===== src/rtl/eth_bridge_pkg.sv =====
// Shared types and defaults for the two-port Ethernet forwarding scheduler.
package eth_bridge_pkg;

   typedef enum logic [1:0] {
      FWD_IDLE  = 2'd0,
      FWD_XFER  = 2'd1,
      FWD_DRAIN = 2'd2,
      FWD_IFG   = 2'd3
   } fwd_state_t;

   localparam int PORT_A = 0;
   localparam int PORT_B = 1;

   localparam int DEF_MAX_LEN    = 1518;
   localparam int DEF_IFG_CYCLES = 12;

   // Round-robin pick between two requesters; on a tie the port that did not
   // win last time is chosen.
   function automatic logic [1:0] rr_pick(input logic [1:0] req, input logic last_b);
      logic [1:0] pick;
      pick = req;
      if (req == 2'b11) begin
         pick = last_b ? 2'b01 : 2'b10;
      end
      return pick;
   endfunction

endpackage


===== src/rtl/rr_arbiter2.sv =====
// Two-requester round-robin arbiter with a registered one-hot grant.
module rr_arbiter2 (
   input  logic       clk,
   input  logic       reset,
   input  logic [1:0] req,
   input  logic       arb_en,
   input  logic       clr,
   output logic [1:0] grant
);
   import eth_bridge_pkg::*;

   logic       last_b;
   logic [1:0] pick;

   assign pick = rr_pick(req, last_b);

   // Register the winner and remember it so the other port wins the next tie
   always_ff @(posedge clk or posedge reset) begin
      if (reset) begin
         grant  <= 2'b00;
         last_b <= 1'b1;
      end else if (clr) begin
         grant  <= 2'b00;
      end else if (arb_en && (req != 2'b00)) begin
         grant  <= pick;
         last_b <= pick[PORT_B];
      end
   end

endmodule


===== src/rtl/eth_fwd_scheduler.sv =====
// Frame-level round-robin scheduler sharing one TX MAC byte stream between
// two FWFT frame FIFOs, with truncation at MAX_LEN and an inter-frame gap.
module eth_fwd_scheduler
   import eth_bridge_pkg::*;
#(
   parameter int MAX_LEN    = DEF_MAX_LEN,
   parameter int IFG_CYCLES = DEF_IFG_CYCLES,
   parameter int CNT_W      = 16
) (
   input  logic             clk,
   input  logic             reset,
   input  logic             cfg_en,
   input  logic             a_frame_avail,
   input  logic             a_empty,
   input  logic [7:0]       a_data,
   input  logic             a_last,
   output logic             a_rd_en,
   input  logic             b_frame_avail,
   input  logic             b_empty,
   input  logic [7:0]       b_data,
   input  logic             b_last,
   output logic             b_rd_en,
   input  logic             tx_mac_ready,
   output logic [7:0]       tx_mac_data,
   output logic             tx_mac_valid,
   output logic             tx_mac_last,
   output logic [1:0]       grant,
   output logic             busy,
   output logic             trunc_pulse,
   output logic [CNT_W-1:0] a_frames,
   output logic [CNT_W-1:0] b_frames
);

   localparam int LEN_W    = (($clog2(MAX_LEN) + 1) > 11) ? ($clog2(MAX_LEN) + 1) : 11;
   localparam int IFG_W    = (IFG_CYCLES > 1) ? $clog2(IFG_CYCLES) : 1;
   localparam int IFG_LAST = (IFG_CYCLES > 0) ? (IFG_CYCLES - 1) : 0;
   localparam logic [LEN_W-1:0] LEN_LAST = LEN_W'(MAX_LEN - 1);
   localparam logic [IFG_W-1:0] IFG_END  = IFG_W'(IFG_LAST);
   // With no gap configured, a finished frame returns straight to IDLE
   localparam fwd_state_t END_STATE = (IFG_CYCLES == 0) ? FWD_IDLE : FWD_IFG;

   fwd_state_t       state;
   fwd_state_t       next_state;
   logic [1:0]       req;
   logic             arb_en;
   logic             grant_clr;
   logic             sel_b;
   logic             sel_empty;
   logic             sel_last;
   logic [7:0]       sel_data;
   logic             sel_rd;
   logic             xfer_accept;
   logic             frame_done;
   logic             trunc_hit;
   logic             at_max;
   logic [LEN_W-1:0] len_cnt;
   logic [IFG_W-1:0] ifg_cnt;

   assign req[PORT_A] = a_frame_avail;
   assign req[PORT_B] = b_frame_avail;

   rr_arbiter2 u_arb (
      .clk    (clk),
      .reset  (reset),
      .req    (req),
      .arb_en (arb_en),
      .clr    (grant_clr),
      .grant  (grant)
   );

   // The granted port owns the datapath; the other port sees no reads
   assign sel_b     = grant[PORT_B];
   assign sel_empty = sel_b ? b_empty : a_empty;
   assign sel_last  = sel_b ? b_last  : a_last;
   assign sel_data  = sel_b ? b_data  : a_data;
   assign at_max    = (len_cnt == LEN_LAST);

   assign a_rd_en     = sel_rd && grant[PORT_A];
   assign b_rd_en     = sel_rd && grant[PORT_B];
   assign tx_mac_data = tx_mac_valid ? sel_data : 8'h00;
   assign tx_mac_last = tx_mac_valid && (sel_last || at_max);
   assign busy        = (state != FWD_IDLE);

   // Next-state and per-cycle control decode
   always_comb begin
      next_state   = state;
      arb_en       = 1'b0;
      tx_mac_valid = 1'b0;
      sel_rd       = 1'b0;
      xfer_accept  = 1'b0;
      frame_done   = 1'b0;
      trunc_hit    = 1'b0;
      unique case (state)
         FWD_IDLE: begin
            if (cfg_en && (req != 2'b00)) begin
               arb_en     = 1'b1;
               next_state = FWD_XFER;
            end
         end
         FWD_XFER: begin
            tx_mac_valid = !sel_empty;
            sel_rd       = !sel_empty && tx_mac_ready;
            xfer_accept  = sel_rd;
            if (sel_rd) begin
               if (sel_last) begin
                  frame_done = 1'b1;
                  next_state = END_STATE;
               end else if (at_max) begin
                  frame_done = 1'b1;
                  trunc_hit  = 1'b1;
                  next_state = FWD_DRAIN;
               end
            end
         end
         FWD_DRAIN: begin
            // Discard the tail of an over-length frame up to its last byte
            sel_rd = !sel_empty;
            if (!sel_empty && sel_last) begin
               next_state = END_STATE;
            end
         end
         FWD_IFG: begin
            if (ifg_cnt == IFG_END) begin
               next_state = FWD_IDLE;
            end
         end
         default: next_state = FWD_IDLE;
      endcase
      grant_clr = (state != FWD_IDLE) && (next_state == FWD_IDLE);
   end

   // State register
   always_ff @(posedge clk or posedge reset) begin
      if (reset) begin
         state <= FWD_IDLE;
      end else begin
         state <= next_state;
      end
   end

   // Bytes accepted by the MAC in the current frame, restarted at each grant
   always_ff @(posedge clk or posedge reset) begin
      if (reset) begin
         len_cnt <= '0;
      end else if (arb_en) begin
         len_cnt <= '0;
      end else if (xfer_accept) begin
         len_cnt <= len_cnt + 1'b1;
      end
   end

   // Idle-gap timer, held at zero outside the gap
   always_ff @(posedge clk or posedge reset) begin
      if (reset) begin
         ifg_cnt <= '0;
      end else if (state != FWD_IFG) begin
         ifg_cnt <= '0;
      end else begin
         ifg_cnt <= ifg_cnt + 1'b1;
      end
   end

   // One-cycle flag following the byte at which a frame was cut
   always_ff @(posedge clk or posedge reset) begin
      if (reset) begin
         trunc_pulse <= 1'b0;
      end else begin
         trunc_pulse <= trunc_hit;
      end
   end

   // Per-port forwarded-frame counters; truncated frames count as forwarded
   always_ff @(posedge clk or posedge reset) begin
      if (reset) begin
         a_frames <= '0;
         b_frames <= '0;
      end else if (frame_done) begin
         if (grant[PORT_B]) begin
            b_frames <= b_frames + 1'b1;
         end else begin
            a_frames <= a_frames + 1'b1;
         end
      end
   end

endmodule


===== config.mk =====
export PLATFORM = asap7
export DESIGN_NAME = eth_fwd_scheduler
export DESIGN_NICKNAME = d
export VERILOG_FILES = /design/src/rtl/eth_bridge_pkg.sv /design/src/rtl/rr_arbiter2.sv /design/src/rtl/eth_fwd_scheduler.sv
export SDC_FILE = /design/constraint.sdc
export NUM_CORES = 1
export LEC_CHECK = 0
export BUFFER_PORTS_ARGS = -buffer_cell BUFx4_ASAP7_75t_R
export CAP_MARGIN = 20
export CORE_MARGIN = 1
export CORE_UTILIZATION = 25
export CORNER = WC
export CTS_CLUSTER_SIZE = 12
export DETAILED_ROUTE_END_ITERATION = 16
export PLACE_DENSITY = 0.49
export SYNTH_ARGS = -nofsm -noshare
export SYNTH_HDL_FRONTEND = slang
export SYNTH_SLANG_ARGS = --single-unit

===== constraint.sdc =====
# times in ps, capacitances in fF
create_clock -name clk -period 500 [get_ports clk]
set_input_delay 25 -clock clk [delete_from_list [all_inputs] [get_ports clk]]
set_output_delay 25 -clock clk [all_outputs]
set_load 0.5 [all_outputs]

# ---- Word-level counts from Yosys, hierarchy flattened
# Cells that the tools add are included.
dict set report word_totals {
  input_bits 26
  ff_bits 54
  output_inout_bits 48
}
dict set report op_classes {
  bitwise 2
  addsub 4
  n_eq_ne 7
  n_reduce_logical 19
  mux 30
}
# operator n
set ops {}
lappend ops {{adder 16 x 1 -> 16 bit (second input constant)} 2}
lappend ops {{2-to-1 mux 12 bit} 2}
lappend ops {{2-to-1 mux 2 bit} 10}
lappend ops {{2-to-1 mux 8 bit} 2}
lappend ops {{2-to-1 mux 1 bit} 13}
lappend ops {{adder 12 x 1 -> 12 bit (second input constant)} 1}
lappend ops {{equality test 12 x 11 -> 1 bit (second input constant)} 1}
lappend ops {{logical AND 1 bit} 8}
lappend ops {{case mux 2 bit (4 select lines)} 1}
lappend ops {{nonzero test 2 bit} 4}
lappend ops {{equality test 2 bit (second input constant)} 3}
lappend ops {{AND reduction 2 bit} 3}
lappend ops {{adder 4 x 1 -> 4 bit (second input constant)} 1}
lappend ops {{equality test 4 bit (second input constant)} 1}
lappend ops {{zero test 2 bit} 2}
lappend ops {{2-to-1 mux 4 bit} 1}
lappend ops {{equality test 2 x 1 -> 1 bit (second input constant)} 1}
lappend ops {{inequality test 2 bit (second input constant)} 1}
lappend ops {{NOT 1 bit} 2}
lappend ops {{case mux 1 bit (2 select lines)} 1}
lappend ops {{zero test 1 bit} 1}
lappend ops {{logical OR 1 bit} 1}

# ---- Longest topological paths before layout
# Gate-level depths: netlist (run 1).
dict set report logic_depth {
  word_depth 9
  depth_mapped 8
}

# ---- Cells and area by module
# A second synthesis (run 1) with hierarchy kept.
dict set report unflattened {
  hier_cells 322
  hier_area_um2 46.539
}
# module instances area_each_um2 cells_per_inst
set by_module_without_submodules {}
lappend by_module_without_submodules {eth_fwd_scheduler 1 44.075 303}
lappend by_module_without_submodules {rr_arbiter2 1 2.464 19}

# ---- Least setup slack after synthesis (run 1)
# No wires, ideal clock.
dict set report synth_timing {
  path_type {flip-flop to flip-flop}
  startpoint {register len_cnt[0]}
  endpoint {register len_cnt[10]}
  required_ps 466.7
  slack_ps 45.0
  n_path_buf 0
  path_stages_with_launch 6
  t_arrival_ps 421.6
  setup_time_ps 33.3
  path_cell_list {DFFASRHQNx1 -> OR4x1 -> OR4x1 -> OR5x1 -> XOR2x2 -> AND2x4}
}
dict set report synth_via {
  elab_chain_cells 3
}
# item line
set synth_lines {}
lappend synth_lines {{start, declared} eth_fwd_scheduler.sv:56} ;# logic [LEN_W-1:0] len_cnt;
lappend synth_lines {{start signal, assigned} eth_fwd_scheduler.sv:148} ;# len_cnt <= len_cnt + 1'b1;
lappend synth_lines {{adder 12 x 1 -> 12 bit} eth_fwd_scheduler.sv:148}
lappend synth_lines {{2-to-1 mux 12 bit} eth_fwd_scheduler.sv:147} ;# end else if (xfer_accept) begin
lappend synth_lines {{2-to-1 mux 12 bit} eth_fwd_scheduler.sv:145} ;# end else if (arb_en) begin
# No other way between the ends. The select of a mux whose other input is x is not followed.
# A chain may end at the register's enable or synchronous reset.

# ---- Worst setup path in the final report (run 1)
dict set report layout_timing {
  startpoint {register u_arb.grant[1]}
  endpoint {output port b_rd_en}
}
dict set report layout_via {
  elab_chain_cells 5
}
# item line
set layout_lines {}
lappend layout_lines {{start, declared} rr_arbiter2.sv:8} ;# output logic [1:0] grant
lappend layout_lines {{start signal, assigned} rr_arbiter2.sv:25} ;# grant <= pick;
lappend layout_lines {{2-to-1 mux 1 bit} eth_fwd_scheduler.sv:73} ;# assign sel_empty = sel_b ? b_empty : a_empty;
lappend layout_lines {{zero test 1 bit} {eth_fwd_scheduler.sv:102, eth_fwd_scheduler.sv:117}}
lappend layout_lines {{logical AND 1 bit} eth_fwd_scheduler.sv:102} ;# sel_rd = !sel_empty && tx_mac_ready;
lappend layout_lines {{case mux 1 bit (2 select lines)} eth_fwd_scheduler.sv:93} ;# unique case (state)
lappend layout_lines {{logical AND 1 bit *} eth_fwd_scheduler.sv:79} ;# assign b_rd_en = sel_rd && grant[PORT_B];
lappend layout_lines {{end, declared} eth_fwd_scheduler.sv:22} ;# output logic b_rd_en,
# Every way passes the cells marked *; elsewhere a longest branch is shown, timed or not.

==> flow_metrics.env, run 1 <==
export IMPL_detail_route_wl_per_cell_um=1.85
export IMPL_fp_dieW_um=15.4
export IMPL_cp_slowest_cell="DFFASRHQNx1_ASAP7_75t_R"
export IMPL_master_cell_of_the_clock_root_buffer="BUFx4_ASAP7_75t_R"
export IMPL_critical_path_peak_fanout=10
export IMPL_area_delta_synth_final_pct=31.5
export IMPL_cp_end_kind="output port"
export IMPL_gp_congestion=0.562
export IMPL_worst_path_arrival_ps=460
export IMPL_drv_cap=0
export IMPL_yosys_cell_count_top_type="DFFASRHQNx1_ASAP7_75t_R"
export IMPL_rows=49
export IMPL_critical_path_class="register to output port"
export IMPL_cts_htree_levels=2
export IMPL_nFillCells=846
export IMPL_gr_usage_all_layers_pct=5.20
export IMPL_critical_path_cell_chain="BUFx3, NAND2x1, OA21x2, AND3x1, NOR2x2, NOR2x1, BUFx4"
export IMPL_period_share_pct=97.1
export IMPL_postLayoutSetupSlackWorst_ps=14.5
export IMPL_setup_violations_final=0
export IMPL_layout_cells_non_filler=546
export IMPL_antenna_cells_inserted=0
export IMPL_worst_skew_ps=7.13
export IMPL_floorplan_die_height_um=15.4
export IMPL_synth_warnings=1
export IMPL_layout_area_seq_um2=20.5
export IMPL_number_of_optimization_iterations_in_the_first_detailed_route_pass=4
export IMPL_timing_fmax_ghz=2.06
export IMPL_status="completed"
export IMPL_min_delay_path_depth=4
export IMPL_period_minus_slack_ps=485
export IMPL_final_layout_size_suffix_gt1_share_pct=40.8
export IMPL_drt_iter0_markers=71
export IMPL_netlist_top_cells_area="DFFASRHQNx1_ASAP7_75t_R (45%), XNOR2x2_ASAP7_75t_R (8.9%), AND2x2_ASAP7_75t_R (4.8%)"
export IMPL_clock_sink_count=54
export IMPL_numCtsBuffers=5
export IMPL_dp_slack_ps=30.9
export IMPL_hold_ws_ps=6.40
export IMPL_report_power_total_w=0.000322
export IMPL_worst_slew_pin_transition_ps=174
export IMPL_post_synth_most_frequent_cells="DFFASRHQNx1_ASAP7_75t_R (54), INVx1_ASAP7_75t_R (43), AND2x2_ASAP7_75t_R (25), XNOR2x2_ASAP7_75t_R (25), AND3x1_ASAP7_75t_R (21)"
export IMPL_global_route_overflow_total=0
export IMPL_grt_first_pass_wirelength_um=1610
export IMPL_synth_sequential_area_ratio_pct=45.4
export IMPL_synth_ff_latch_count=54
export IMPL_avgSynthCellArea_um2=0.148
export IMPL_route_detailed_drc=0
export IMPL_synthesis_area_um2=45.1
export IMPL_finalMaxSlewViolations=0
export IMPL_clkTransAtPathRegs_ps=44
export IMPL_design_final_nets=473
export IMPL_setup_total_negative_slack_ps=0
export IMPL_via_total_after_detailed_routing=3293
export IMPL_grt_max_degree=38
export IMPL_ant_nets=0
export IMPL_place_detailed_instances=529
export IMPL_setup_repair_after_global_routing_missed_its_margin="false"
export IMPL_report_final_hold_viol_count=0
export IMPL_slowest_delay_ps=108
export IMPL_critPathRequiredTime_ps=475
export IMPL_yosysTopAreaCell="DFFASRHQNx1_ASAP7_75t_R"
export IMPL_yosysUniqueCellTypes=34
export IMPL_total_i_o_pin_count=74
export IMPL_dp_hpwl_um=761
export IMPL_drt_total_wl_um=1010
export IMPL_multi_input_area_um2=21.7
export IMPL_worst_r2r_path_depth=7
export IMPL_synth_cells=304
export IMPL_startpoint_type="register"
export IMPL_power_density_nw_per_um2=5430
export IMPL_worstHoldPathType="input pin to register"
export IMPL_timing_slew_headroom_pct=45.7
export IMPL_static_leakage_power_nw=696
export IMPL_tritoncts_clock_tree="done"
export IMPL_synthArstFlopShare_pct=100
export IMPL_design_core_area_um2=177
export IMPL_vias_per_cell=6.03
export IMPL_fp_dieArea_um2=238
export IMPL_floorplan_initialDensity_pct=25.5
export IMPL_synth_top_area_share_pct=45.4
export IMPL_clock_latency_ps=88
export IMPL_grt_pass1_vias=3088
export IMPL_max_vdd_ir_drop_mv=1.68
export IMPL_portBuffers=73
export IMPL_synth_main_ff_cell="DFFASRHQNx1_ASAP7_75t_R"
export IMPL_clock_path_buffers=2
report_power, final:
group / leakage (nW) / switching, W / internal [W]
Clock: 11.7 / 0.0000325 / 0.0000173
Sequential: 131 / 0.0000150 / 0.000106
Combinational: 553 / 0.0000738 / 0.0000771
Total: 696 / 0.000121 / 0.000200
kinds of logic after synthesis:
kind of cell | synth area share (%)
AO/OA/AOI/OAI | 8.59
buffers and inverters | 6.79
XOR/XNOR | 13.7
other | 0.0969
flip-flops | 45.4
AND/OR/NAND/NOR | 25.4
layer usage:
metal  wire, um  track usage (%)  vias to the layer above
M5           37             1.42                        0
M7            0                0                        -
M3          498             10.4                      171
M6            0                0                        0
M1            -                -                     1247
M4           69             1.70                       50
M2          406             11.8                     1825
timing repair:
| action | CTS | global route |
|---|---|---|
| pin swaps | 0 | 1 |
| resized for setup | 3 | 3 |
| setup endpoints to repair | 3 | 3 |
| hold buffers | 2 | 0 |
| setup buffers | 5 | 2 |
| endpoints found under the hold margin | 17 | 0 |
| cloned | 0 | 0 |
area by class of cell:
cell class	count	share of cell area (%)
sequential	54	34.5
multi-input combinational	192	36.6
inverter	44	3.29
clock inverter	2	0.270
timing repair buffer	96	15.6
tie	54	3.98
tap	98	4.82
clock buffer	6	0.983
layout by cell type, fill, tap and decap left out, types with 7 or more instances in the layout:
cell type,netlist,layout
INVx1_ASAP7_75t_R,43,42
AND2x2_ASAP7_75t_R,25,24
OR5x1_ASAP7_75t_R,8,8
AND5x1_ASAP7_75t_R,7,7
OR4x1_ASAP7_75t_R,10,10
AND3x1_ASAP7_75t_R,21,21
BUFx4_ASAP7_75t_R,0,78
AND4x1_ASAP7_75t_R,11,11
NAND2x1_ASAP7_75t_R,7,7
XNOR2x2_ASAP7_75t_R,25,25
TIEHIx1_ASAP7_75t_R,1,54
AO21x1_ASAP7_75t_R,10,10
XNOR2x1_ASAP7_75t_R,7,7
NOR2x1_ASAP7_75t_R,13,12
OAI21x1_ASAP7_75t_R,8,8
BUFx2_ASAP7_75t_R,9,19
DFFASRHQNx1_ASAP7_75t_R,54,54
critical path: cells and delay by family (launching register included):
kind,cells,cell delay (ps)
buf+inv,2,77
flops,1,108
simple gates,4,127
compound gates,1,61
state kept, by name (all words and copies together) (netlist names):
register and flops:
a_frames 16, b_frames 16, ifg_cnt 4, len_cnt 12
state 2, trunc_pulse 1, u_arb.grant 2, u_arb.last_b 1
path summary, 6_finish.rpt:
path / endpoint / start / slack [ps]
worst max-delay path: b_rd_en / u_arb.grant[1] / 15
worst min-delay path: u_arb.last_b / cfg_en / 6
max in group asynchronous: b_frames[7] / reset / 314
worst min register to register: b_frames[15] / b_frames[15] / 84
min in group asynchronous: ifg_cnt[2] / reset / 25
worst max register to register: len_cnt[4] / u_arb.grant[1] / 30
through the flow:
stage,utilization (%),cell area [um^2]
after detailed placement,32.6,57.7
after global placement,32.6,57.7
after global routing,33.5,59.3
after floorplan,-,47.4
after CTS,33.4,59.1
final,33.5,59.3
(Power assumes the default switching activity.)
==> run 2, diff against run 1 <==
REMOVE_ABC_BUFFERS = 1   (was default)
SKIP_LAST_GASP = 1   (was default)
==> flow_metrics.env, run 2 (synthesized netlist as in run 1, its figures left out) <==
export IMPL_power_density_nw_per_um2=5550
export IMPL_clock_path_buffers=2
export IMPL_r2r_setup_slack_ps=27
export IMPL_critical_path_peak_fanout=10
export IMPL_design_core_area_um2=177
export IMPL_slowest_delay_ps=122
export IMPL_vias_per_cell=6.17
export IMPL_ant_nets=0
export IMPL_worstHoldPathType="input pin to register"
export IMPL_grt_max_degree=37
export IMPL_multi_input_area_um2=21.6
export IMPL_place_area_um2=57.6
export IMPL_grt_pass1_vias=3147
export IMPL_status="completed"
export IMPL_fp_dieW_um=15.4
export IMPL_number_of_optimization_iterations_in_the_first_detailed_route_pass=3
export IMPL_finalMaxSlewViolations=0
export IMPL_timing_critical_path_max_delay_family="flip-flops"
export IMPL_startpoint_type="register"
export IMPL_floorplan_die_height_um=15.4
export IMPL_global_route_overflow_total=0
export IMPL_worst_slew_pin_transition_ps=159
export IMPL_design_area_um2=59.4
export IMPL_drv_cap=0
export IMPL_period_minus_slack_ps=481
export IMPL_cts_htree_levels=2
export IMPL_route_detailed_drc=0
export IMPL_tritoncts_clock_tree="done"
export IMPL_fp_dieArea_um2=238
export IMPL_clock_latency_ps=87
export IMPL_postLayoutCoreUtil_pct=33.5
export IMPL_floorplan_initialDensity_pct=25.5
export IMPL_critical_path_cell_chain="BUFx3, OA21x2, AND3x1, NOR2x1, NOR2x1, BUFx4"
export IMPL_worst_r2r_path_depth=6
export IMPL_max_vdd_ir_drop_mv=1.49
export IMPL_critical_path_class="register to output port"
export IMPL_drt_iter0_markers=94
export IMPL_period_share_pct=96.2
export IMPL_path_buf_inv=2
export IMPL_antenna_cells_inserted=0
export IMPL_cp_slowest_cell="DFFASRHQNx1_ASAP7_75t_R"
export IMPL_critPathRequiredTime_ps=475
export IMPL_m2Wirelength_um=422
export IMPL_total_i_o_pin_count=74
export IMPL_via_total_after_detailed_routing=3355
export IMPL_cp_end_kind="output port"
export IMPL_numCtsBuffers=5
export IMPL_critical_path_reg2reg_startpoint="len_cnt[4]"
export IMPL_worst_path_arrival_ps=456
export IMPL_postLayoutSetupSlackWorst_ps=18.9
export IMPL_worstHoldStart="cfg_en"
export IMPL_clkTransAtPathRegs_ps=42
export IMPL_gr_usage_all_layers_pct=5.30
export IMPL_design_final_nets=471
export IMPL_m3_wire_len_um=464
export IMPL_min_delay_path_depth=3
export IMPL_dp_hpwl_um=765
export IMPL_setup_violations_final=0
export IMPL_cp_depth=6
export IMPL_layout_area_seq_um2=20.5
export IMPL_rows=49
export IMPL_layout_top_registers="a_frames (16), b_frames (16), len_cnt (12)"
export IMPL_nFillCells=859
export IMPL_final_layout_size_suffix_gt1_share_pct=40.4
export IMPL_dp_slack_ps=45.5
export IMPL_r2r_end="b_frames[14]"
export IMPL_timing_fmax_ghz=2.08
export IMPL_portBuffers=73
export IMPL_cp_common_cell="NOR2x1_ASAP7_75t_R"
export IMPL_master_cell_of_the_clock_root_buffer="BUFx4_ASAP7_75t_R"
export IMPL_detail_route_wl_per_cell_um=1.88
export IMPL_setup_repair_after_global_routing_missed_its_margin="true"
export IMPL_report_final_hold_viol_count=0
export IMPL_m4_length_um=82
export IMPL_clock_sink_count=54
export IMPL_worst_skew_ps=5.31
export IMPL_gp_congestion=0.526
export IMPL_whs_endpoint="u_arb.last_b"
export IMPL_static_leakage_power_nw=698
export IMPL_drt_total_wl_um=1030
export IMPL_area_delta_synth_final_pct=31.6
export IMPL_timing_slew_headroom_pct=50.3
export IMPL_grt_first_pass_wirelength_um=1620
export IMPL_layout_cells_most_common="BUFx4_ASAP7_75t_R"
export IMPL_layout_common_cells="BUFx4_ASAP7_75t_R (78), DFFASRHQNx1_ASAP7_75t_R (54), TIEHIx1_ASAP7_75t_R (54)"
## run 2: cell count changes in the layout (fill, tap and decap cells not counted), sizes merged
cell | previous run | this run
INV | 46 | 44
## run 2: metrics by stage
step | cells | setup TNS, ps | power, W | hold slack, ps
after floorplan | 344 | -712 | 0.000220 | 63.6
after global placement | 528 | 0 | 0.000266 | 80.6
after detailed placement | 528 | 0 | 0.000267 | 80.1
after CTS | 539 | 0 | 0.000328 | 0.919
after global routing | 544 | -5.89 | 0.000345 | 1.18
final | 544 | 0 | 0.000330 | 3.20
## run 2: where the power goes
part | switching, W | internal, W
Combinational | 0.0000712 | 0.0000770
Sequential | 0.0000166 | 0.000106
Clock | 0.0000311 | 0.0000275
Total | 0.000119 | 0.000210
## run 2: timing repair
action | 4_1_cts | 5_1_grt
hold endpoints to repair | 18 | 0
resized for setup | 5 | 3
setup endpoints to repair | 3 | 11
hold buffers | 2 | 0
gates cloned | 0 | 1
setup buffers | 1 | 4
## run 2: area by class of cell
type | count | share of cell area [%]
multi-input combinational | 192 | 36.4
sequential | 54 | 34.5
timing repair buffer | 94 | 15.4
tap | 98 | 4.81
tie | 54 | 3.98
inverter | 44 | 3.29
clock buffer | 8 | 1.62
## run 2: worst max-delay path by stage
stage                   startpoint            to  slack [ps]
floorplan           u_arb.grant[1]    len_cnt[4]         -52
global placement        len_cnt[4]  b_frames[14]          49
detailed placement      len_cnt[4]  b_frames[15]          46
CTS                 u_arb.grant[1]   tx_mac_last           7
global route        u_arb.grant[1]       a_rd_en          -3
finish              u_arb.grant[1]       a_rd_en          19
## run 2: per-layer routing
metal	up-vias	share of wire (%)	global-route usage [%]
M1	1244	-	-
M2	1864	41	12.3
M3	187	45	9.75
M4	60	8.0	1.60
M5	0	5.5	2.46
M6	0	0	0
M7	-	0	0
## run 2: worst register-to-register path, stage delays in order, from the launching register on
cell and delay (ps):
DFFASRHQNx1_ASAP7_75t_R 121, NAND2x1_ASAP7_75t_R 21, OR5x1_ASAP7_75t_R 87, OAI21x1_ASAP7_75t_R 37, BUFx2_ASAP7_75t_R 68, AND5x1_ASAP7_75t_R 75
XNOR2x1_ASAP7_75t_R 35
